The PDK used here is ASAP7 with modified .lib files: the timing, capacitance and power values were changed, while the .lef, .gds and wire RC files are unchanged. All results below are for the modified .lib, and differ from what the original PDK gives.

[src/rtl/spi_master_n.sv]
// spi_master_n - parametrised SPI mode-0 bus master.
//
// A single-cycle start request (rw, cs_sel, addr, wdata) is serialised as
// {rw, addr, data} MSB-first on mosi/sclk with a per-device active-low
// chip select. Read data captured during the data field is returned on
// rdata together with a one-cycle done pulse.
//
// Ports:
//   clk, rst_n       system clock, asynchronous active-low reset
//   start            request strobe, accepted only while ready=1
//   rw               1=read, 0=write (sampled with start)
//   cs_sel           target device index (sampled with start)
//   addr, wdata      address and write data (sampled with start)
//   ready            idle, able to accept start
//   done             one-cycle pulse at transaction end
//   err              one-cycle pulse when start carries cs_sel >= NUM_CS
//   rdata            last read data, valid from done
//   sclk, mosi, miso serial bus (sclk idles low)
//   cs_n             active-low selects, one-hot-low during a frame
//
// Build option: SPI_MISO_SYNC_EN adds a two-flop miso synchroniser and moves
// the sample point two clk cycles into the sclk high half (CLK_DIV >= 3).
module spi_master_n #(
  parameter int unsigned DATA_W  = 8,
  parameter int unsigned ADDR_W  = 7,
  parameter int unsigned NUM_CS  = 2,
  parameter int unsigned CLK_DIV = 4,
  localparam int unsigned FRAME_W = 1 + ADDR_W + DATA_W,
  localparam int unsigned SEL_W   = (NUM_CS > 1) ? $clog2(NUM_CS) : 1
) (
  input  logic              clk,
  input  logic              rst_n,
  input  logic              start,
  input  logic              rw,
  input  logic [SEL_W-1:0]  cs_sel,
  input  logic [ADDR_W-1:0] addr,
  input  logic [DATA_W-1:0] wdata,
  output logic              ready,
  output logic              done,
  output logic              err,
  output logic [DATA_W-1:0] rdata,
  output logic              sclk,
  output logic              mosi,
  input  logic              miso,
  output logic [NUM_CS-1:0] cs_n
);

  localparam int unsigned CNT_W = $clog2(FRAME_W + 1);
  localparam int unsigned DIV_W = (CLK_DIV > 1) ? $clog2(CLK_DIV) : 1;

  typedef enum logic [1:0] {IDLE, SETUP, SHIFT, HOLD} state_t;

  state_t              state_q, state_d;
  logic [DIV_W-1:0]    div_q, div_d;
  logic [CNT_W-1:0]    bit_q, bit_d;
  logic                sclk_q, sclk_d;
  logic [FRAME_W-1:0]  shreg_q, shreg_d;
  logic [DATA_W-1:0]   rx_q, rx_d;
  logic [DATA_W-1:0]   rdata_q, rdata_d;
  logic [NUM_CS-1:0]   cs_n_q, cs_n_d;
  logic                rw_q, rw_d;
  logic                done_q, done_d;
  logic                err_q, err_d;

  logic                div_last;
  logic                sample_en;
  logic                miso_smp;
  logic                sel_ok;
  logic [NUM_CS-1:0]   sel_oh;

  assign div_last = (div_q == DIV_W'(CLK_DIV - 1));

`ifdef SPI_MISO_SYNC_EN
  if (CLK_DIV < 3) begin : g_div_chk
    $error("spi_master_n: CLK_DIV must be >= 3 when SPI_MISO_SYNC_EN is defined");
  end

  logic miso_s1_q, miso_s2_q;

  always_ff @(posedge clk or negedge rst_n) begin
    if (!rst_n) begin
      miso_s1_q <= 1'b0;
      miso_s2_q <= 1'b0;
    end else begin
      miso_s1_q <= miso;
      miso_s2_q <= miso_s1_q;
    end
  end

  // The pin value present at the sclk rise reaches miso_s2_q one cycle later;
  // take it on the edge ending the second high-half cycle.
  assign miso_smp  = miso_s2_q;
  assign sample_en = (state_q == SHIFT) && sclk_q && (div_q == DIV_W'(1));
`else
  assign miso_smp  = miso;
  assign sample_en = (state_q == SHIFT) && !sclk_q && div_last;
`endif

  always_comb begin
    state_d = state_q;
    div_d   = div_q;
    bit_d   = bit_q;
    sclk_d  = sclk_q;
    shreg_d = shreg_q;
    rx_d    = rx_q;
    rdata_d = rdata_q;
    cs_n_d  = cs_n_q;
    rw_d    = rw_q;
    done_d  = 1'b0;
    err_d   = 1'b0;
    sel_ok  = 1'b0;
    sel_oh  = '0;

    for (int unsigned i = 0; i < NUM_CS; i++) begin
      if (cs_sel == SEL_W'(i)) begin
        sel_ok    = 1'b1;
        sel_oh[i] = 1'b1;
      end
    end

    // Shift every sample in; the last DATA_W samples are the data field.
    if (sample_en) rx_d = DATA_W'({rx_q, miso_smp});

    case (state_q)
      IDLE: begin
        if (start) begin
          if (sel_ok) begin
            state_d = SETUP;
            div_d   = '0;
            rw_d    = rw;
            // Data field is zeroed for reads so mosi idles low there.
            shreg_d = {rw, addr, rw ? {DATA_W{1'b0}} : wdata};
            cs_n_d  = ~sel_oh;
          end else begin
            err_d = 1'b1;
          end
        end
      end
      SETUP: begin
        div_d = div_last ? '0 : div_q + 1'b1;
        if (div_last) begin
          state_d = SHIFT;
          bit_d   = '0;
        end
      end
      SHIFT: begin
        div_d = div_last ? '0 : div_q + 1'b1;
        if (div_last) begin
          if (!sclk_q) begin
            sclk_d = 1'b1;
          end else begin
            // Falling edge: advance mosi. After the last bit the register
            // has shifted empty, so mosi rests at 0.
            sclk_d  = 1'b0;
            shreg_d = {shreg_q[FRAME_W-2:0], 1'b0};
            if (bit_q == CNT_W'(FRAME_W - 1)) begin
              state_d = HOLD;
            end else begin
              bit_d = bit_q + 1'b1;
            end
          end
        end
      end
      HOLD: begin
        div_d = div_last ? '0 : div_q + 1'b1;
        if (div_last) begin
          state_d = IDLE;
          cs_n_d  = '1;
          done_d  = 1'b1;
          if (rw_q) rdata_d = rx_q;
        end
      end
      default: state_d = IDLE;
    endcase
  end

  always_ff @(posedge clk or negedge rst_n) begin
    if (!rst_n) begin
      state_q <= IDLE;
      div_q   <= '0;
      bit_q   <= '0;
      sclk_q  <= 1'b0;
      shreg_q <= '0;
      rx_q    <= '0;
      rdata_q <= '0;
      cs_n_q  <= '1;
      rw_q    <= 1'b0;
      done_q  <= 1'b0;
      err_q   <= 1'b0;
    end else begin
      state_q <= state_d;
      div_q   <= div_d;
      bit_q   <= bit_d;
      sclk_q  <= sclk_d;
      shreg_q <= shreg_d;
      rx_q    <= rx_d;
      rdata_q <= rdata_d;
      cs_n_q  <= cs_n_d;
      rw_q    <= rw_d;
      done_q  <= done_d;
      err_q   <= err_d;
    end
  end

  assign ready = (state_q == IDLE);
  assign done  = done_q;
  assign err   = err_q;
  assign rdata = rdata_q;
  assign sclk  = sclk_q;
  assign mosi  = shreg_q[FRAME_W-1];
  assign cs_n  = cs_n_q;

endmodule

[config.mk]
export PLATFORM = asap7
export DESIGN_NAME = spi_master_n
export DESIGN_NICKNAME = d
export VERILOG_FILES = /design/src/rtl/spi_master_n.sv
export SDC_FILE = /design/constraint.sdc
export NUM_CORES = 1
export LEC_CHECK = 0
export BC_NLDM_LIB_FILES = /design/modified/asap7sc7p5t_AO_RVT_FF_nldm_211120.lib /design/modified/asap7sc7p5t_INVBUF_RVT_FF_nldm_220122.lib /design/modified/asap7sc7p5t_OA_RVT_FF_nldm_211120.lib /design/modified/asap7sc7p5t_SIMPLE_RVT_FF_nldm_211120.lib /design/modified/asap7sc7p5t_SEQ_RVT_FF_nldm_220123.lib
export BUFFER_PORTS_ARGS = -buffer_cell BUFx2_ASAP7_75t_R
export CAP_MARGIN = 0
export CELL_PAD_IN_SITES_DETAIL_PLACEMENT = 2
export CELL_PAD_IN_SITES_GLOBAL_PLACEMENT = 2
export CORE_MARGIN = 1
export CORE_UTILIZATION = 39
export CORNER = BC
export CTS_CLUSTER_DIAMETER = 5
export DETAILED_ROUTE_END_ITERATION = 8
export PLACE_DENSITY_LB_ADDON = 0.08
export SLEW_MARGIN = 20
export SYNTH_ARGS = -nofsm -noshare
export SYNTH_HDL_FRONTEND = slang
export SYNTH_SLANG_ARGS = --single-unit
export TNS_END_PERCENT = 10
[constraint.sdc]
# times in ps, capacitances in fF
create_clock -name clk -period 240 [get_ports clk]
set_input_delay 12 -clock clk [delete_from_list [all_inputs] [get_ports clk]]
set_output_delay 12 -clock clk [all_outputs]
set_load 1 [all_outputs]
[asap7_excerpts/config.mk]
# Excerpt of asap7/config.mk
# A value set with ?= is a default, which the design's own settings replace.
export DONT_USE_CELLS          = *x1p*_ASAP7* *xp*_ASAP7*
export DONT_USE_CELLS          += SDF* ICG*
export PLACE_DENSITY ?= 0.60
export MIN_ROUTING_LAYER       ?= M2
export MIN_CLK_ROUTING_LAYER   ?= M4
export MAX_ROUTING_LAYER       ?= M7
[asap7_excerpts/tech.lef]
# Excerpt of asap7/lef/asap7_tech_1x_201209.lef
LAYER M2
  TYPE ROUTING ;
  DIRECTION HORIZONTAL ;
  WIDTH 0.018 ;
  PITCH 0.045 0.036 ;
END M2
LAYER M3
  TYPE ROUTING ;
  DIRECTION VERTICAL ;
  PITCH 0.036 ;
  WIDTH 0.018 ;
END M3
LAYER M4
  TYPE ROUTING ;
  DIRECTION HORIZONTAL ;
  PITCH 0.048 ;
  WIDTH 0.024 ;
END M4
LAYER M5
  TYPE ROUTING ;
  DIRECTION VERTICAL ;
  PITCH 0.048 ;
  WIDTH 0.024 ;
END M5
LAYER M6
  TYPE ROUTING ;
  DIRECTION HORIZONTAL ;
  PITCH 0.064 ;
  WIDTH 0.032 ;
END M6
LAYER M7
  TYPE ROUTING ;
  DIRECTION VERTICAL ;
  PITCH 0.064 ;
  WIDTH 0.032 ;
  TYPE ROUTING ;
  DIRECTION VERTICAL ;
END M7
# Excerpt of asap7/lef/asap7sc7p5t_28_R_1x_220121a.lef
SITE asap7sc7p5t
  CLASS CORE ;
  SIZE 0.054 BY 0.270 ;
END asap7sc7p5t
[asap7_excerpts/setRC.tcl]
# Excerpt of asap7/setRC.tcl
# kohm/um and fF/um, for estimates until the routed wires are extracted.
set_layer_rc -layer M2 -resistance 4.62311E-02 -capacitance 1.84542E-01
set_layer_rc -layer M3 -resistance 3.63251E-02 -capacitance 1.53955E-01
set_layer_rc -layer M4 -resistance 2.03083E-02 -capacitance 1.89434E-01
set_layer_rc -layer M5 -resistance 1.93005E-02 -capacitance 1.71593E-01
set_layer_rc -layer M6 -resistance 1.18619E-02 -capacitance 1.76146E-01
set_layer_rc -layer M7 -resistance 1.25311E-02 -capacitance 1.47030E-01
set_wire_rc -signal -resistance 3.23151E-02 -capacitance 1.73323E-01
set_wire_rc -clock -resistance 5.13971E-02 -capacitance 1.44549E-01
[asap7_excerpts/modified/cells.lib]
/* modified .lib (not the original values) */
/* An excerpt, not the whole library; the values are the modified ones that the flow read. Cells:
   for some kinds of gate, the type with the most total area after synthesis (run 1). Some cells of
   the worst setup path after synthesis (run 1) are included. Delay tables are given for some arcs
   of that path, cut to the rows and columns near its slews and loads. Where several tables fit an
   arc's edges, the slowest sets its delay; tables that set no delay on this path are left out. The
   other tables are samples, cut to their first index points. Units and nominal conditions, the same
   in each file, are given once. Everything else is left out. */
/* /design/modified/asap7sc7p5t_AO_RVT_FF_nldm_211120.lib (modified) */
library (asap7sc7p5t_AO_RVT_FF_nldm_211120) {
  delay_model : table_lookup;
  capacitive_load_unit (1,ff);
  leakage_power_unit : "1pW";
  time_unit : "1ps";
  voltage_unit : "1V";
  nom_voltage : 0.77;
  lu_table_template (delay_template_7x7_x1) {
    variable_1 : input_net_transition;
    variable_2 : total_output_net_capacitance;
  }
  power_lut_template (power_template_7x7_x1) {
    variable_1 : input_transition_time;
    variable_2 : total_output_net_capacitance;
  }
  cell (AO21x1_ASAP7_75t_R) {
    area : 0.08748;
    pin (Y) {
      direction : output;
      function : "(A1 * A2) + (B)";
      max_capacitance : 46.08;
      timing () {
        related_pin : "A1";
        timing_sense : positive_unate;
        timing_type : combinational;
        cell_fall (delay_template_7x7_x1) {
          index_1 ("10, 20");
          index_2 ("0.72, 1.44");
          values ( \
            "22.5219, 25.6432", \
            "26.635, 29.7819" \
          );
        }
      }
    }
    pin (A1) {
      direction : input;
      capacitance : 0.613808;
      rise_capacitance : 0.613808;
      fall_capacitance : 0.605481;
    }
    pin (A2) {
      direction : input;
      capacitance : 0.627831;
      rise_capacitance : 0.627831;
      fall_capacitance : 0.627661;
    }
    pin (B) {
      direction : input;
      capacitance : 0.628118;
      rise_capacitance : 0.62055;
      fall_capacitance : 0.628118;
    }
  }
  cell (AOI21x1_ASAP7_75t_R) {
    area : 0.11664;
    leakage_power () {
      value : 106.646;
    }
    pin (Y) {
      direction : output;
      function : "(!A1 * !B) + (!A2 * !B)";
      max_capacitance : 23.04;
      internal_power () {
        related_pin : "B";
        when : "(!A1 * !A2)";
        rise_power (power_template_7x7_x1) {
          index_1 ("5, 10, 20");
          index_2 ("0.36, 0.72");
          values ( \
            "0.51968, 0.527331", \
            "0.510934, 0.515179", \
            "0.517726, 0.519245" \
          );
        }
      }
    }
    pin (A1) {
      direction : input;
      capacitance : 1.22739;
      rise_capacitance : 1.21105;
      fall_capacitance : 1.22739;
    }
    pin (A2) {
      direction : input;
      capacitance : 1.07887;
      rise_capacitance : 1.07795;
      fall_capacitance : 1.07887;
    }
    pin (B) {
      direction : input;
      capacitance : 1.2292;
      rise_capacitance : 1.2292;
      fall_capacitance : 1.22674;
    }
  }
}
/* /design/modified/asap7sc7p5t_INVBUF_RVT_FF_nldm_220122.lib (modified) */
library (asap7sc7p5t_INVBUF_RVT_FF_nldm_211120) {
  lu_table_template (delay_template_7x7_x1) {
    variable_1 : input_net_transition;
    variable_2 : total_output_net_capacitance;
  }
  cell (BUFx3_ASAP7_75t_R) {
    area : 0.08748;
    leakage_power () {
      value : 191.784;
    }
    pin (Y) {
      direction : output;
      function : "A";
      max_capacitance : 92.16;
      timing () {
        related_pin : "A";
        timing_sense : positive_unate;
        timing_type : combinational;
        cell_fall (delay_template_7x7_x1) {
          index_1 ("5, 10");
          index_2 ("5.76, 11.52");
          values ( \
            "17.3272, 22.3648", \
            "19.0159, 24.0555" \
          );
        }
      }
    }
    pin (A) {
      direction : input;
      capacitance : 0.624162;
      rise_capacitance : 0.624029;
      fall_capacitance : 0.624162;
    }
  }
  cell (BUFx6f_ASAP7_75t_R) {
    area : 0.1458;
    pin (Y) {
      direction : output;
      function : "A";
      max_capacitance : 184.32;
      timing () {
        related_pin : "A";
        timing_sense : positive_unate;
        timing_type : combinational;
        cell_fall (delay_template_7x7_x1) {
          index_1 ("20, 40, 80");
          index_2 ("5.76, 11.52");
          values ( \
            "18.9889, 21.8348", \
            "23.7195, 26.6973", \
            "30.38, 33.5825" \
          );
        }
      }
    }
    pin (A) {
      direction : input;
      capacitance : 1.19984;
      rise_capacitance : 1.19984;
      fall_capacitance : 1.19666;
    }
  }
  cell (INVx1_ASAP7_75t_R) {
    area : 0.04374;
    leakage_power () {
      value : 27.7238;
    }
    pin (Y) {
      direction : output;
      function : "!A";
      max_capacitance : 46.08;
      timing () {
        related_pin : "A";
        timing_sense : negative_unate;
        timing_type : combinational;
        cell_rise (delay_template_7x7_x1) {
          index_1 ("5, 10");
          index_2 ("0.72, 1.44, 2.88");
          values ( \
            "8.80318, 12.1505, 18.705", \
            "11.3083, 15.0008, 21.5258" \
          );
        }
      }
    }
    pin (A) {
      direction : input;
      capacitance : 0.471764;
      rise_capacitance : 0.471738;
      fall_capacitance : 0.471764;
    }
  }
}
/* /design/modified/asap7sc7p5t_OA_RVT_FF_nldm_211120.lib (modified) */
library (asap7sc7p5t_OA_RVT_FF_nldm_211120) {
  lu_table_template (delay_template_7x7_x1) {
    variable_1 : input_net_transition;
    variable_2 : total_output_net_capacitance;
  }
  power_lut_template (power_template_7x7_x1) {
    variable_1 : input_transition_time;
    variable_2 : total_output_net_capacitance;
  }
  cell (OA211x2_ASAP7_75t_R) {
    area : 0.11664;
    leakage_power () {
      value : 97.7843;
    }
    pin (Y) {
      direction : output;
      function : "(A1 * B * C) + (A2 * B * C)";
      max_capacitance : 92.16;
      internal_power () {
        related_pin : "C";
        when : "(!A1 * A2 * B)";
        rise_power (power_template_7x7_x1) {
          index_1 ("5, 10, 20");
          index_2 ("1.44, 2.88");
          values ( \
            "0.24429, 0.250676", \
            "0.242024, 0.248194", \
            "0.239212, 0.244425" \
          );
        }
      }
    }
    pin (A1) {
      direction : input;
      capacitance : 0.378816;
      rise_capacitance : 0.375647;
      fall_capacitance : 0.378816;
    }
    pin (A2) {
      direction : input;
      capacitance : 0.399293;
      rise_capacitance : 0.399047;
      fall_capacitance : 0.399293;
    }
    pin (B) {
      direction : input;
      capacitance : 0.305912;
      rise_capacitance : 0.305912;
      fall_capacitance : 0.301204;
    }
    pin (C) {
      direction : input;
      capacitance : 0.313083;
      rise_capacitance : 0.313083;
      fall_capacitance : 0.307399;
    }
  }
  cell (OAI21x1_ASAP7_75t_R) {
    area : 0.11664;
    pin (Y) {
      direction : output;
      function : "(!A1 * !A2) + (!B)";
      max_capacitance : 46.08;
      timing () {
        related_pin : "B";
        timing_sense : negative_unate;
        timing_type : combinational;
        when : "(!A1 * A2)";
        cell_rise (delay_template_7x7_x1) {
          index_1 ("10, 20");
          index_2 ("0.72, 1.44");
          values ( \
            "10.8483, 13.3057", \
            "14.1173, 17.4598" \
          );
        }
      }
    }
    pin (A1) {
      direction : input;
      capacitance : 0.867447;
      rise_capacitance : 0.867447;
      fall_capacitance : 0.857444;
    }
    pin (A2) {
      direction : input;
      capacitance : 0.755244;
      rise_capacitance : 0.754327;
      fall_capacitance : 0.755244;
    }
    pin (B) {
      direction : input;
      capacitance : 0.965223;
      rise_capacitance : 0.964789;
      fall_capacitance : 0.965223;
    }
  }
}
/* /design/modified/asap7sc7p5t_SIMPLE_RVT_FF_nldm_211120.lib (modified) */
library (asap7sc7p5t_SIMPLE_RVT_FF_nldm_250407) {
  lu_table_template (delay_template_7x7) {
    variable_1 : input_net_transition;
    variable_2 : total_output_net_capacitance;
  }
  cell (AND2x2_ASAP7_75t_R) {
    area : 0.08748;
    cell_leakage_power : 92.3034;
    leakage_power () {
      value : 92.3034;
    }
    pin (Y) {
      direction : output;
      function : "(A * B)";
      max_capacitance : 92.16;
      timing () {
        related_pin : "A";
        timing_sense : positive_unate;
        timing_type : combinational;
        cell_rise (delay_template_7x7) {
          index_1 ("5, 10");
          index_2 ("1.44, 2.88");
          values ( \
            "26.3876, 30.906", \
            "28.1489, 32.663" \
          );
        }
      }
    }
    pin (A) {
      direction : input;
      capacitance : 0.407179;
      rise_capacitance : 0.407179;
      fall_capacitance : 0.39905;
    }
    pin (B) {
      direction : input;
      capacitance : 0.415448;
      rise_capacitance : 0.41482;
      fall_capacitance : 0.415448;
    }
  }
  cell (NAND2x1_ASAP7_75t_R) {
    area : 0.08748;
    cell_leakage_power : 78.8646;
    leakage_power () {
      value : 78.8646;
    }
    pin (Y) {
      direction : output;
      function : "(!A) + (!B)";
      max_capacitance : 46.08;
      timing () {
        related_pin : "A";
        timing_sense : negative_unate;
        timing_type : combinational;
        cell_rise (delay_template_7x7) {
          index_1 ("5, 10");
          index_2 ("0.72, 1.44");
          values ( \
            "11.5549, 14.5382", \
            "13.997, 16.9982" \
          );
        }
      }
    }
    pin (A) {
      direction : input;
      capacitance : 1.07898;
      rise_capacitance : 1.07898;
      fall_capacitance : 1.04531;
    }
    pin (B) {
      direction : input;
      capacitance : 1.08055;
      rise_capacitance : 1.07894;
      fall_capacitance : 1.08055;
    }
  }
  cell (NOR2x1_ASAP7_75t_R) {
    area : 0.08748;
    cell_leakage_power : 35.3221;
    leakage_power () {
      value : 35.3221;
    }
    pin (Y) {
      direction : output;
      function : "(!A * !B)";
      max_capacitance : 46.08;
      timing () {
        related_pin : "A";
        timing_sense : negative_unate;
        timing_type : combinational;
        cell_rise (delay_template_7x7) {
          index_1 ("5, 10, 20");
          index_2 ("0.72, 1.44, 2.88");
          values ( \
            "10.4339, 13.3389, 19.0207", \
            "12.3081, 15.3058, 21.016", \
            "14.7226, 18.2967, 24.6416" \
          );
        }
      }
    }
    pin (A) {
      direction : input;
      capacitance : 0.751714;
      rise_capacitance : 0.726398;
      fall_capacitance : 0.751714;
    }
    pin (B) {
      direction : input;
      capacitance : 0.761891;
      rise_capacitance : 0.761891;
      fall_capacitance : 0.760539;
    }
  }
  cell (OR3x1_ASAP7_75t_R) {
    area : 0.08748;
    cell_leakage_power : 83.7277;
    leakage_power () {
      value : 83.7277;
    }
    pin (Y) {
      direction : output;
      function : "(A) + (B) + (C)";
      max_capacitance : 46.08;
    }
    pin (A) {
      direction : input;
      capacitance : 0.53603;
      rise_capacitance : 0.53603;
      fall_capacitance : 0.535023;
    }
    pin (B) {
      direction : input;
      capacitance : 0.502813;
      rise_capacitance : 0.493197;
      fall_capacitance : 0.502813;
    }
    pin (C) {
      direction : input;
      capacitance : 0.52994;
      rise_capacitance : 0.519194;
      fall_capacitance : 0.52994;
    }
  }
  cell (OR4x1_ASAP7_75t_R) {
    area : 0.10206;
    pin (Y) {
      direction : output;
      function : "(A) + (B) + (C) + (D)";
      max_capacitance : 46.08;
      timing () {
        related_pin : "D";
        timing_sense : positive_unate;
        timing_type : combinational;
        cell_fall (delay_template_7x7) {
          index_1 ("10, 20");
          index_2 ("0.72, 1.44");
          values ( \
            "29.4251, 32.6458", \
            "31.112, 34.3416" \
          );
        }
      }
    }
    pin (A) {
      direction : input;
      capacitance : 0.538683;
      rise_capacitance : 0.538683;
      fall_capacitance : 0.537412;
    }
    pin (B) {
      direction : input;
      capacitance : 0.503189;
      rise_capacitance : 0.493758;
      fall_capacitance : 0.503189;
    }
    pin (C) {
      direction : input;
      capacitance : 0.502114;
      rise_capacitance : 0.491726;
      fall_capacitance : 0.502114;
    }
    pin (D) {
      direction : input;
      capacitance : 0.516963;
      rise_capacitance : 0.505669;
      fall_capacitance : 0.516963;
    }
  }
  cell (OR4x2_ASAP7_75t_R) {
    area : 0.11664;
    pin (Y) {
      direction : output;
      function : "(A) + (B) + (C) + (D)";
      max_capacitance : 92.16;
      timing () {
        related_pin : "C";
        timing_sense : positive_unate;
        timing_type : combinational;
        cell_fall (delay_template_7x7) {
          index_1 ("5, 10");
          index_2 ("1.44, 2.88, 5.76");
          values ( \
            "34.8772, 38.5502, 44.4209", \
            "35.8877, 39.5568, 45.4312" \
          );
        }
      }
    }
    pin (A) {
      direction : input;
      capacitance : 0.538701;
      rise_capacitance : 0.538701;
      fall_capacitance : 0.53776;
    }
    pin (B) {
      direction : input;
      capacitance : 0.503455;
      rise_capacitance : 0.493864;
      fall_capacitance : 0.503455;
    }
    pin (C) {
      direction : input;
      capacitance : 0.50158;
      rise_capacitance : 0.491579;
      fall_capacitance : 0.50158;
    }
    pin (D) {
      direction : input;
      capacitance : 0.516366;
      rise_capacitance : 0.505131;
      fall_capacitance : 0.516366;
    }
  }
  cell (TIEHIx1_ASAP7_75t_R) {
    area : 0.04374;
    cell_leakage_power : 0.882143;
    leakage_power () {
      value : 0.882143;
    }
    pin (H) {
      direction : output;
      function : "1";
    }
  }
  cell (XNOR2x2_ASAP7_75t_R) {
    area : 0.16038;
    cell_leakage_power : 177.52;
    leakage_power () {
      value : 177.52;
    }
    pin (Y) {
      direction : output;
      function : "(A * B) + (!A * !B)";
      max_capacitance : 92.16;
      timing () {
        related_pin : "A";
        timing_sense : non_unate;
        timing_type : combinational;
        cell_rise (delay_template_7x7) {
          index_1 ("5, 10, 20");
          index_2 ("1.44, 2.88, 5.76");
          values ( \
            "36.0794, 40.0247, 47.1079", \
            "38.0898, 42.0445, 49.1205", \
            "41.6084, 45.5581, 52.6524" \
          );
        }
      }
    }
    pin (A) {
      direction : input;
      capacitance : 1.11471;
      rise_capacitance : 1.1081;
      fall_capacitance : 1.11471;
    }
    pin (B) {
      direction : input;
      capacitance : 1.04477;
      rise_capacitance : 1.04477;
      fall_capacitance : 0.945764;
    }
  }
}
/* /design/modified/asap7sc7p5t_SEQ_RVT_FF_nldm_220123.lib (modified) */
library (asap7sc7p5t_SEQ_RVT_FF_nldm_220123) {
  lu_table_template (delay_template_7x7) {
    variable_1 : input_net_transition;
    variable_2 : total_output_net_capacitance;
  }
  power_lut_template (passive_power_template_7x1) {
    variable_1 : input_transition_time;
  }
  cell (DFFASRHQNx1_ASAP7_75t_R) {
    area : 0.37908;
    leakage_power () {
      value : 192.578;
    }
    pin (QN) {
      direction : output;
      function : "IQN";
      max_capacitance : 46.08;
      timing () {
        related_pin : "CLK";
        timing_sense : non_unate;
        timing_type : rising_edge;
        cell_fall (delay_template_7x7) {
          index_1 ("5, 10");
          index_2 ("0.72, 1.44");
          values ( \
            "49.6705, 54.9994", \
            "51.7543, 57.0899" \
          );
        }
      }
    }
    pin (CLK) {
      direction : input;
      capacitance : 0.387427;
      rise_capacitance : 0.387427;
      fall_capacitance : 0.387278;
      internal_power () {
        when : "(!D * !RESETN * !SETN * !QN)";
        rise_power (passive_power_template_7x1) {
          index_1 ("5, 10");
          values ( \
            "0.4683, 0.461524" \
          );
        }
      }
    }
    pin (D) {
      direction : input;
      capacitance : 0.48004;
      rise_capacitance : 0.48004;
      fall_capacitance : 0.477793;
    }
    pin (RESETN) {
      direction : input;
      capacitance : 0.61824;
      rise_capacitance : 0.61824;
      fall_capacitance : 0.616233;
    }
    pin (SETN) {
      direction : input;
      capacitance : 0.896634;
      rise_capacitance : 0.894825;
      fall_capacitance : 0.896634;
    }
    ff (IQN,IQNN) {
      clear : "!SETN";
      clocked_on : "CLK";
      next_state : "!D";
      preset : "!RESETN";
    }
  }
}
(results with the modified .lib)
# Use of the excerpt's cells after synthesis (run 1)

Instances and area:

| cell                          | number | area (um^2) |
|---|---|---|
| DFFASRHQNx1                   | 46     | 17.438 |
| AOI21x1                       | 24     | 2.799 |
| OA211x2                       | 17     | 1.983 |
| NAND2x1                       | 20     | 1.750 |
| OR3x1                         | 20     | 1.750 |
| INVx1                         | 30     | 1.312 |
| AND2x2                        | 12     | 1.050 |
| BUFx3                         | 6      | 0.525 |
| NOR2x1                        | 6      | 0.525 |
| AO21x1                        | 5      | 0.437 |
| XNOR2x2                       | 2      | 0.321 |
| OR4x1                         | 3      | 0.306 |
| BUFx6f                        | 2      | 0.292 |
| OAI21x1                       | 2      | 0.233 |
| OR4x2                         | 1      | 0.117 |
| TIEHIx1                       | 1      | 0.044 |
| types not in the excerpt (13) | 38     | 3.937 |
| total                         | 235    | 34.817 |

# Slew, load and delay along the worst setup path after synthesis (run 1)

OpenSTA, ideal clock, no wires.

Kind: register -> register
Clock arrival at the launching flip-flop: 0.0 ps

Arcs:

| cell        | timing arc | edges        | input transition (ps) | load capacitance (fF) | arc delay (ps) | output arrival (ps) |
|---|---|---|---|---|---|---|
| DFFASRHQNx1 | CLK to QN  | rise to fall | 0.0                   | 1.20                  | 51.1           | 51.1 |
| BUFx6f      | A to Y     | fall to fall | 23.8                  | 6.52                  | 20.3           | 71.4 |
| OR4x2       | C to Y     | fall to fall | 9.9                   | 2.99                  | 39.8           | 111.1 |
| AO21x1      | A1 to Y    | fall to fall | 18.5                  | 0.62                  | 25.6           | 136.7 |
| BUFx3       | A to Y     | fall to fall | 10.0                  | 6.54                  | 19.7           | 156.4 |
| OR4x1       | D to Y     | fall to fall | 14.7                  | 0.97                  | 31.3           | 187.7 |
| OAI21x1     | B to Y     | fall to rise | 12.6                  | 0.48                  | 10.8           | 198.5 |

Arrival time: 198.5 ps
Required time: 217.1 ps
Path slack: 18.6 ps

(results with the modified .lib)
==> results.md, run 1 <==
- Status: completed
- Maxcap violations: 0
- Post-synthesis sequential area ratio: 50.1%
- FFs w/ async S/R, synth: 100%
- Final wirelength: 726 um
- Crit. End Element: flip-flop
- Worst hold slack: 5.13 ps
- Post-Syn Instances: 235
- CTS Buf Count: 5
- Hold Crit Class: in -> reg
- End-of-flow core utilization: 50.9%
- Area Overhead vs Synth: 26.2%
- Vias in the first global route: 2474
- Final Skew: 3.57 ps
- DR pass1 iterations: 2
- Die Span Y: 11.4 um
- Fin crit share: 97.0%
- First-pass GRT wire length: 1.16 mm
- Crit path kind: reg -> reg
- Sequential cell fraction of total power: 63.9%
- Slew headroom: 66.5%
- Yosys reg bits: 46
- Largest net degree at the start of global routing: 36
- Combinational share of power: 8.3%
- Critical Path, Cell by Cell: BUFx3 > NAND2x1 > AOI21x1 > BUFx6f > OA211x2 > AOI21x1
- Final hold viol count: 0
- Synth area leaders: DFFASRHQNx1, AOI21x1, OA211x2
- Final #Nets: 364
- CP max stage delay: 62 ps
- Crit-path max FO: 16
- CTS root buf: BUFx2
- Overall via count from detail_route: 2491
- RSZ-0062 raised after global routing: false
- Core Area: 86.3 sq um
- Count of final max-slew check failures: 0
- Port Buf Inserts: 34
- Die W: 11.4 um
- Rows: 34
- Leading cell types by count after synthesis: DFFASRHQNx1, INVx1, AOI21x1
- Synth top area share: 50.1%
- Clock slew at reported path FFs: 25 ps
- Final setup viols: 0
- Clock Power Share: 27.8%
- DRC viols: 0
- Worst Setup SP: state_q[1]
- Worst EP arrival: 255 ps
- Final HPWL from detailed placement: 522 um
- Worst-Margin Slew: 107 ps
- Drt initial violations: 33
- Synth Area per Inst: 0.148 sq um
- Internal power: 0.351 mW
- Switch share: 20.9%
- Antenna viol nets, final: 0
- Worst reg2reg path startpoint: state_q[1]
- Synth Flop Type: DFFASRHQNx1
- Post-Syn Area: 34.8 sq um
- Final Critical Period: 233 ps
- Synth warn: 1
- Maximum vdd drop: 2.98 mV
- Cell mode on critical path: AOI21x1
- Initial Util: 40.4%
- Sink Count: 46
- TritonCTS clock tree: done
- Top-level I/O count: 36
- H-tree depth: 2
- Clk buf depth: 2
- Buf+Inv Stages, Crit Path: 2
- Min-delay src: wdata[0]
- CP required: 262 ps
- GRT overflow: 0
- Layout cell share with drive strength beyond 1: 37.3%
- Slowest-stage cell, CP: DFFASRHQNx1
- Worst Setup Start Kind: flip-flop
- Cell variety after synth: 29
- GRT Resource Usage Total: 6.70%
- M4 wire length: 39 um
- Post-DR vias/cell: 6.06
- ANT cells: 0
- Fmax: 4.30 GHz
- DR WL M3: 368 um
- Power Density: 10100 nW/um^2
- GP Congestion: 0.513
- Area leader, netlist: DFFASRHQNx1
- Most numerous cell in the Yosys netlist: DFFASRHQNx1
- Wl on M2: 292 um
- Die area: 131 sq um
- Skew-Pair Late Insertion Delay: 40 ps
- Wire per inst: 1.77 um
- Net Sw Power: 0.0928 mW
- Cell family with most CP delay: compound AO/OA/AOI/OAI gates
- Leakage Power: 30.0 nW
## metrics by stage
stage / total power, mW / worst slack [ps] / cells / TNS (ps) / instance area, sq um
floorplan: 0.305 / 18.6 / 280 / 0 / 36.8
CTS: 0.445 / -8.22 / 407 / -30.1 / 43.2
finish: 0.444 / 7.30 / 411 / 0 / 43.9
global placement: 0.323 / -27.3 / 385 / -375 / 41.6
global route: 0.455 / 1.98 / 411 / 0 / 43.9
detailed placement: 0.323 / -35.0 / 385 / -471 / 41.6
## registers in the layout, indices dropped and copies added (netlist names)
signal,flops
sclk,1
div_q,2
state_q,2
cs_n,2
bit_q,5
done,1
rx_q,8
shreg_q,16
rdata,8
rw_q,1
## worst paths after layout
check / slack, ps / endpoint / cells after the start
max: 7 / shreg_q[13] / 6
min in group asynchronous: 10 / rw_q / 5
max in group asynchronous: 198 / cs_n[1] / 5
max reg2reg: 7 / shreg_q[13] / 6
min reg2reg: 53 / shreg_q[0] / 1
min: 5 / shreg_q[0] / 5
## routing by layer
metal / vias up / part of all wire (%) / global-route usage, %
M4: 22 / 5.4 / 2.19
M1: 950 / - / -
M2: 1435 / 40 / 14.4
M6: 0 / 0 / 0
M3: 84 / 51 / 13.9
M7: - / 0 / 0
M5: 0 / 3.4 / 2.11
## power groups by stage
| stage | Combinational [mW] | Sequential, mW | Clock [mW] |
|---|---|---|---|
| after floorplan | 0.0125 | 0.293 | 0 |
| after CTS | 0.0366 | 0.284 | 0.125 |
| after global placement | 0.0301 | 0.293 | 0 |
| after global routing | 0.0390 | 0.284 | 0.132 |
| final | 0.0368 | 0.284 | 0.123 |
| after detailed placement | 0.0303 | 0.293 | 0 |
## cells by family (layout without fill, tap and decap cells)
logic type             count (synthesis)  after routing  share of synthesized area [%]
AND/OR/NAND/NOR                       76             76                           20.1
flip-flops                            46             46                           50.1
XOR/XNOR                               2              2                          0.921
AO/OA/AOI/OAI                         62             62                           20.8
other                                  2             47                          0.251
buffers and inverters                 47            110                           7.87
## what timing repair did
action	in CTS	in global routing
endpoints found under the hold margin	21	0
endpoints found under the setup margin	16	28
gates cloned	0	1
pin swaps	10	4
hold buffers	12	0
gates resized for setup	0	8
setup buffers	3	4
## layout by cell type (no fill, tap or decap)
master	Yosys	final
BUFx6f	2	6
OA22x2	1	1
AND2x4	1	1
AO211x2	1	1
XNOR2x2	2	2
AO21x1	5	5
NOR2x1	6	6
AND3x1	6	6
OR4x2	1	1
AOI21x1	24	24
DFFASRHQNx1	46	46
OAI21x1	2	2
NOR3x1	2	2
NOR2x2	1	1
NAND2x2	0	3
AND2x2	12	12
AO221x1	4	4
NAND2x1	20	17
INVx2	3	3
TIELOx1	1	1
BUFx3	6	18
INVx1	30	32
AND4x1	1	1
OA21x2	8	8
OR3x1	20	20
TIEHIx1	1	46
OR4x1	3	3
BUFx2	6	51
OA211x2	17	17
OR2x2	3	3
## final cells by class
cell class	instances	area [sq um]
clock inverter	2	0.0875
inverter	33	1.49
timing repair buffer	70	5.80
sequential	46	17.4
tap	68	1.98
multi-input combinational	140	14.7
fill	613	42.3
tie	47	2.06
clock buffer	5	0.365
## worst reg2reg max path: stages, from the launching register on
cell,delay [ps]
DFFASRHQNx1,62
BUFx3,19
NAND2x1,20
AOI21x1,19
BUFx6f,21
OA211x2,57
AOI21x1,16
(Power assumes the default switching activity.)
==> run 2: changes to the inputs <==
CORE_ASPECT_RATIO = 1.5   (was not set)
(results with the modified .lib)
==> results.md, run 2 (synthesized netlist as in run 1, its figures left out) <==
- Clk buf depth: 2 (unchanged)
- CTS Buf Count: 5 (unchanged)
- Vias in the first global route: 2606 (+5.3%)
- End of the worst hold path: div_q[0]
- Hold Crit Class: in -> reg
- TNS Setup: 0 ps (unchanged)
- GRT Resource Usage Total: 6.90% (+0.20 points)
- Final hold viol count: 0 (unchanged)
- Worst-Margin Slew: 127 ps (+19.6 ps)
- RSZ-0062 raised after global routing: true
- TritonCTS clock tree: done
- Final wirelength: 684 um (-5.8%)
- Min-delay src: start
- Hold depth: 3 (-2)
- Count of final max-slew check failures: 0 (unchanged)
- Setup WS post-layout: 4.34 ps (-2.96 ps)
- Die Span Y: 13.6 um (+19%)
- Slew headroom: 60.4% (-6.1 points)
- Final #Nets: 359 (-1.4%)
- CTS root buf: BUFx4
- Power Density: 11800 nW/um^2 (+17%)
- # fillers: 600 (-2.1%)
- First-pass GRT wire length: 1.17 mm (+0.86%)
- H-tree depth: 2 (unchanged)
- Wl on M2: 241 um (-17%)
- Worst reg2reg path startpoint: state_q[1]
- Final HPWL from detailed placement: 503 um (-3.6%)
- Worst Setup Start Kind: flip-flop
- CP required: 281 ps (+19 ps)
- Core Area: 87.0 sq um (+0.81%)
- Total chip power: 0.522 mW (+18%)
- Maxcap violations: 0 (unchanged)
- DRC viols: 0 (unchanged)
- Overall via count from detail_route: 2460 (-1.2%)
- Reg2reg setup slack: 4 ps (-3 ps)
- Status: completed
- Final setup viols: 0 (unchanged)
- Sink Count: 46 (unchanged)
- Wire per inst: 1.62 um (-8.5%)
- Crit. End Element: flip-flop
- ANT cells: 0 (unchanged)
- Skew-Pair Late Insertion Delay: 44 ps (+4 ps)
- Fmax: 4.24 GHz (-1.3%)
- DP Worst Slack: -30.6 ps (+4.47 ps)
- Leakage Power: 29.1 nW (-3.0%)
- Clock slew at reported path FFs: 18 ps (-7 ps)
- Max reg flops: 16 (unchanged)
- Worst r2r dst: cs_n[1]
- Worst EP arrival: 276 ps (+22 ps)
- Largest net degree at the start of global routing: 45 (+25%)
- Top-level I/O count: 36 (unchanged)
- Die area: 132 sq um (+0.59%)
- Rows: 42 (+24%)
- Maximum vdd drop: 4.13 mV (+38%)
- Initial Util: 40.0% (-0.32 points)
- Register name with the most flops: shreg_q
- M4 wire length: 35 um (-10%)
- Fin crit share: 98.2% (+1.2 points)
- Post-DR vias/cell: 5.82 (-4.0%)
- Crit path kind: reg -> reg
- Drt initial violations: 53 (+61%)
- Most frequent cells in the layout: BUFx2, DFFASRHQNx1, TIEHIx1
- Antenna viol nets, final: 0 (unchanged)
- Most common cell after layout, fill and taps aside: BUFx2
- Crit-path max FO: 19 (+3)
- Area Overhead vs Synth: 26.8%
- Layout cell share with drive strength beyond 1: 36.9% (-0.44 points)
- Die W: 9.71 um (-15%)
- DR WL M3: 379 um (+3.0%)
- Worst-case reg-to-reg path depth: 7 (+1)
- DR pass1 iterations: 2 (unchanged)
- Final Critical Period: 236 ps (+2.96 ps)
- GRT overflow: 0 (unchanged)
- GP Congestion: 0.514 (+0.19%)
- Final Skew: 2.00 ps (-1.57 ps)
- Port Buf Inserts: 34 (unchanged)
==> run 2: stage by stage <==
step	util [%]	instance area [sq um]	hold WS [ps]	cells
CTS	50.6	44.0	2.95	423
floorplan	-	36.8	-23.1	280
global route	50.8	44.2	1.78	423
detailed placement	48.2	41.9	21.0	399
global placement	48.2	41.9	21.3	399
finish	50.8	44.2	3.62	423
==> run 2: where the power goes <==
group	switching [mW]	total (mW)	internal [mW]	leakage, nW
registers	0.00242	0.285	0.283	5.29
logic	0.0168	0.0365	0.0197	22.9
clock network	0.0802	0.201	0.120	0.866
total	0.0995	0.522	0.423	29.1
==> run 2: cell type report <==
cell class / instances / area (sq um) / area share (%)
clock buffer: 6 / 0.685 / 1.55
clock inverter: 2 / 0.146 / 0.330
inverter: 33 / 1.49 / 3.37
multi-input combinational: 140 / 14.7 / 33.4
sequential: 46 / 17.4 / 39.5
tap: 84 / 2.45 / 5.55
tie: 47 / 2.06 / 4.66
timing repair buffer: 65 / 5.16 / 11.7
==> run 2: how the worst max path moves through the flow <==
stage | startpoint | to | slack (ps) | cells after the start
CTS | state_q[1] | cs_n[1] | 4 | 7
detailed placement | state_q[1] | shreg_q[4] | -31 | 4
global route | state_q[1] | cs_n[1] | -5 | 7
finish | state_q[1] | cs_n[1] | 4 | 7
global placement | state_q[1] | shreg_q[7] | -27 | 4
floorplan | state_q[1] | shreg_q[0] | 19 | 6
==> run 2: repair_timing <==
action,4_1_cts,5_1_grt
setup buffers,2,0
hold buffers,14,0
pin swaps,9,0
endpoints found under the setup margin,15,9
gates resized for setup,0,2
cloned,0,0
hold endpoints to repair,49,0
==> run 2: metal layers <==
| metal | track usage, % | vias up | share of wire, % |
|---|---|---|---|
| M3 | 15.9 | 87 | 55 |
| M5 | 2.76 | 0 | 3.9 |
| M2 | 12.7 | 1410 | 35 |
| M7 | 0 | - | 0 |
| M4 | 2.05 | 23 | 5.1 |
| M6 | 0 | 0 | 0 |
| M1 | - | 940 | - |
==> run 2: worst max-delay path: stages (launching register included) <==
cell	delay (ps)
DFFASRHQNx1	66
BUFx3	32
NAND2x1	30
INVx2	19
NAND2x1	19
AND3x1	38
AOI21x1	12
BUFx2	16
==> run 3: changes to the inputs <==
CELL_PAD_IN_SITES_DETAIL_PLACEMENT = not set   (was 2)
CELL_PAD_IN_SITES_GLOBAL_PLACEMENT = not set   (was 2)
CORE_UTILIZATION = 40   (was 39)
(results with the modified .lib)
==> results.md, run 3 (synthesized netlist as in run 1, its figures left out) <==
- RSZ-0062 raised after global routing: false
- Die area: 129 sq um (-2.1%)
- Register name with the most flops: shreg_q
- Cells after DPL: 399 (unchanged)
- Crit-path max FO: 9 (-10)
- Final wirelength: 620 um (-9.4%)
- Overall via count from detail_route: 2424 (-1.5%)
- Clock slew at reported path FFs: 17 ps (about the same)
- Most frequent cells in the layout: BUFx2, DFFASRHQNx1, TIEHIx1
- Clk buf depth: 2 (unchanged)
- Total chip power: 0.486 mW (-6.9%)
- Final #Nets: 359 (unchanged)
- CP required: 267 ps (-14 ps)
- Drt initial violations: 45 (-15%)
- Wire per inst: 1.47 um (-9.4%)
- Count of final max-slew check failures: 0 (unchanged)
- Final hold viol count: 0 (unchanged)
- Worst hold slack: 1.88 ps (-1.74 ps)
- Core Area: 85.7 sq um (-1.4%)
- Worst EP arrival: 259 ps (-17 ps)
- Status: completed
- Leakage Power: 29.3 nW (+0.60%)
- Final Skew: 2.80 ps (+0.795 ps)
- First-pass GRT wire length: 1.04 mm (-11%)
- Layout cell share with drive strength beyond 1: 36.6% (-0.29 points)
- Fmax: 4.31 GHz (+1.7%)
- GRT Resource Usage Total: 6.37% (-0.53 points)
- Rows: 42 (unchanged)
- TritonCTS clock tree: done
- Final setup viols: 0 (unchanged)
- Final HPWL from detailed placement: 442 um (-12%)
- Vias in the first global route: 2340 (-10%)
- Maxcap violations: 0 (unchanged)
- GP Congestion: 0.516 (+0.33%)
- Power Density: 11000 nW/um^2 (-6.8%)
- CTS root buf: BUFx4
- Die Span Y: 13.4 um (-1.1%)
- DR WL M3: 338 um (-11%)
- Crit. End Element: flip-flop
- TNS Setup: 0 ps (unchanged)
- Worst Setup Start Kind: flip-flop
- Sink Count: 46 (unchanged)
- # fillers: 499 (-17%)
- Final Critical Period: 232 ps (-3.88 ps)
- ANT cells: 0 (unchanged)
- DRC viols: 0 (unchanged)
- GRT overflow: 0 (unchanged)
- Worst-Margin Slew: 124 ps (-2.54 ps)
- DR pass1 iterations: 2 (unchanged)
- Die W: 9.62 um (-1.0%)
- Slew headroom: 61.2% (+0.79 points)
- Fin crit share: 96.6% (-1.6 points)
- Crit path kind: reg -> reg
- Antenna viol nets, final: 0 (unchanged)
- M4 wire length: 42 um (+20%)
- Most common cell after layout, fill and taps aside: BUFx2
- Largest net degree at the start of global routing: 45 (unchanged)
- Non-filler cells, final: 423 (unchanged)
- Initial Util: 40.6% (+0.57 points)
- Post-route cell area: 44.1 sq um (about the same)
- Post-placement cell area: 41.9 sq um (+0.14%)
- Hold Crit Class: in -> async
- H-tree depth: 2 (unchanged)
- Area Overhead vs Synth: 26.8% (about the same)
- Wl on M2: 211 um (-12%)
- Port Buf Inserts: 34 (unchanged)
- Max reg flops: 16 (unchanged)
- Top-level I/O count: 36 (unchanged)
- Skew-Pair Late Insertion Delay: 44 ps (about the same)
- Maximum vdd drop: 4.27 mV (+3.5%)
- CTS Buf Count: 5 (unchanged)
- Post-DR vias/cell: 5.73 (-1.5%)
## run 3: cell types whose count changed in the layout (fill, tap and decap cells not counted), sizes merged
cell	change
INV	+1
BUF	-1
## run 3: path summary, 6_finish.rpt
kind	from	end	slack, ps	cells past startpoint
setup reg to reg	state_q[1]	cs_n[1]	8	7
min in group clk	start	div_q[0]	2	3
setup / recovery	state_q[1]	cs_n[1]	8	7
hold / removal	rst_n	cs_n[1]	2	5
hold reg to reg	shreg_q[0]	shreg_q[0]	54	1
max in group asynchronous	rst_n	shreg_q[4]	183	5
## run 3: critical path, stage by stage (launching register included)
cell and delay, ps:
DFFASRHQNx1 65, BUFx3 21, BUFx3 19, OR4x1 35, BUFx3 17, AND3x1 24, AOI21x1 17, BUFx2 16
## run 3: stage by stage
step           util [%]  worst slack, ps
2_1_floorplan         -             18.6
3_3_place_gp       48.9            -29.4
3_5_place_dp       48.9            -31.5
4_1_cts            51.2             6.17
5_1_grt            51.5             1.90
6_report           51.5             8.21
## run 3: timing repair
action | CTS | global route
endpoints found under the setup margin | 15 | 2
gates cloned | 0 | 0
resized for setup | 0 | 3
pin swaps | 9 | 0
setup buffers | 3 | 0
hold endpoints to repair | 49 | 0
hold buffers | 13 | 0
## run 3: area by class of cell
cell class | instances | area (sq um) | area share (%)
well taps | 84 | 2.45 | 5.55
clock buffers | 5 | 0.510 | 1.16
tie cells | 47 | 2.06 | 4.66
clock inverters | 3 | 0.160 | 0.363
inverters | 33 | 1.49 | 3.37
repair buffers | 65 | 5.23 | 11.9
flip-flops and latches | 46 | 17.4 | 39.5
multi-input cells | 140 | 14.8 | 33.5
## run 3: power breakdown
group	internal (mW)	switching [mW]
Clock	0.0892	0.0764
Combinational	0.0192	0.0163
Sequential	0.283	0.00246
Total	0.391	0.0951
## run 3: routing by layer
metal | global-route usage, % | up-vias | part of all wire (%)
M1 | - | 940 | -
M2 | 12.0 | 1373 | 34
M3 | 14.1 | 85 | 55
M4 | 2.28 | 26 | 6.8
M5 | 2.57 | 0 | 4.4
M6 | 0 | 0 | 0
M7 | 0 | - | 0
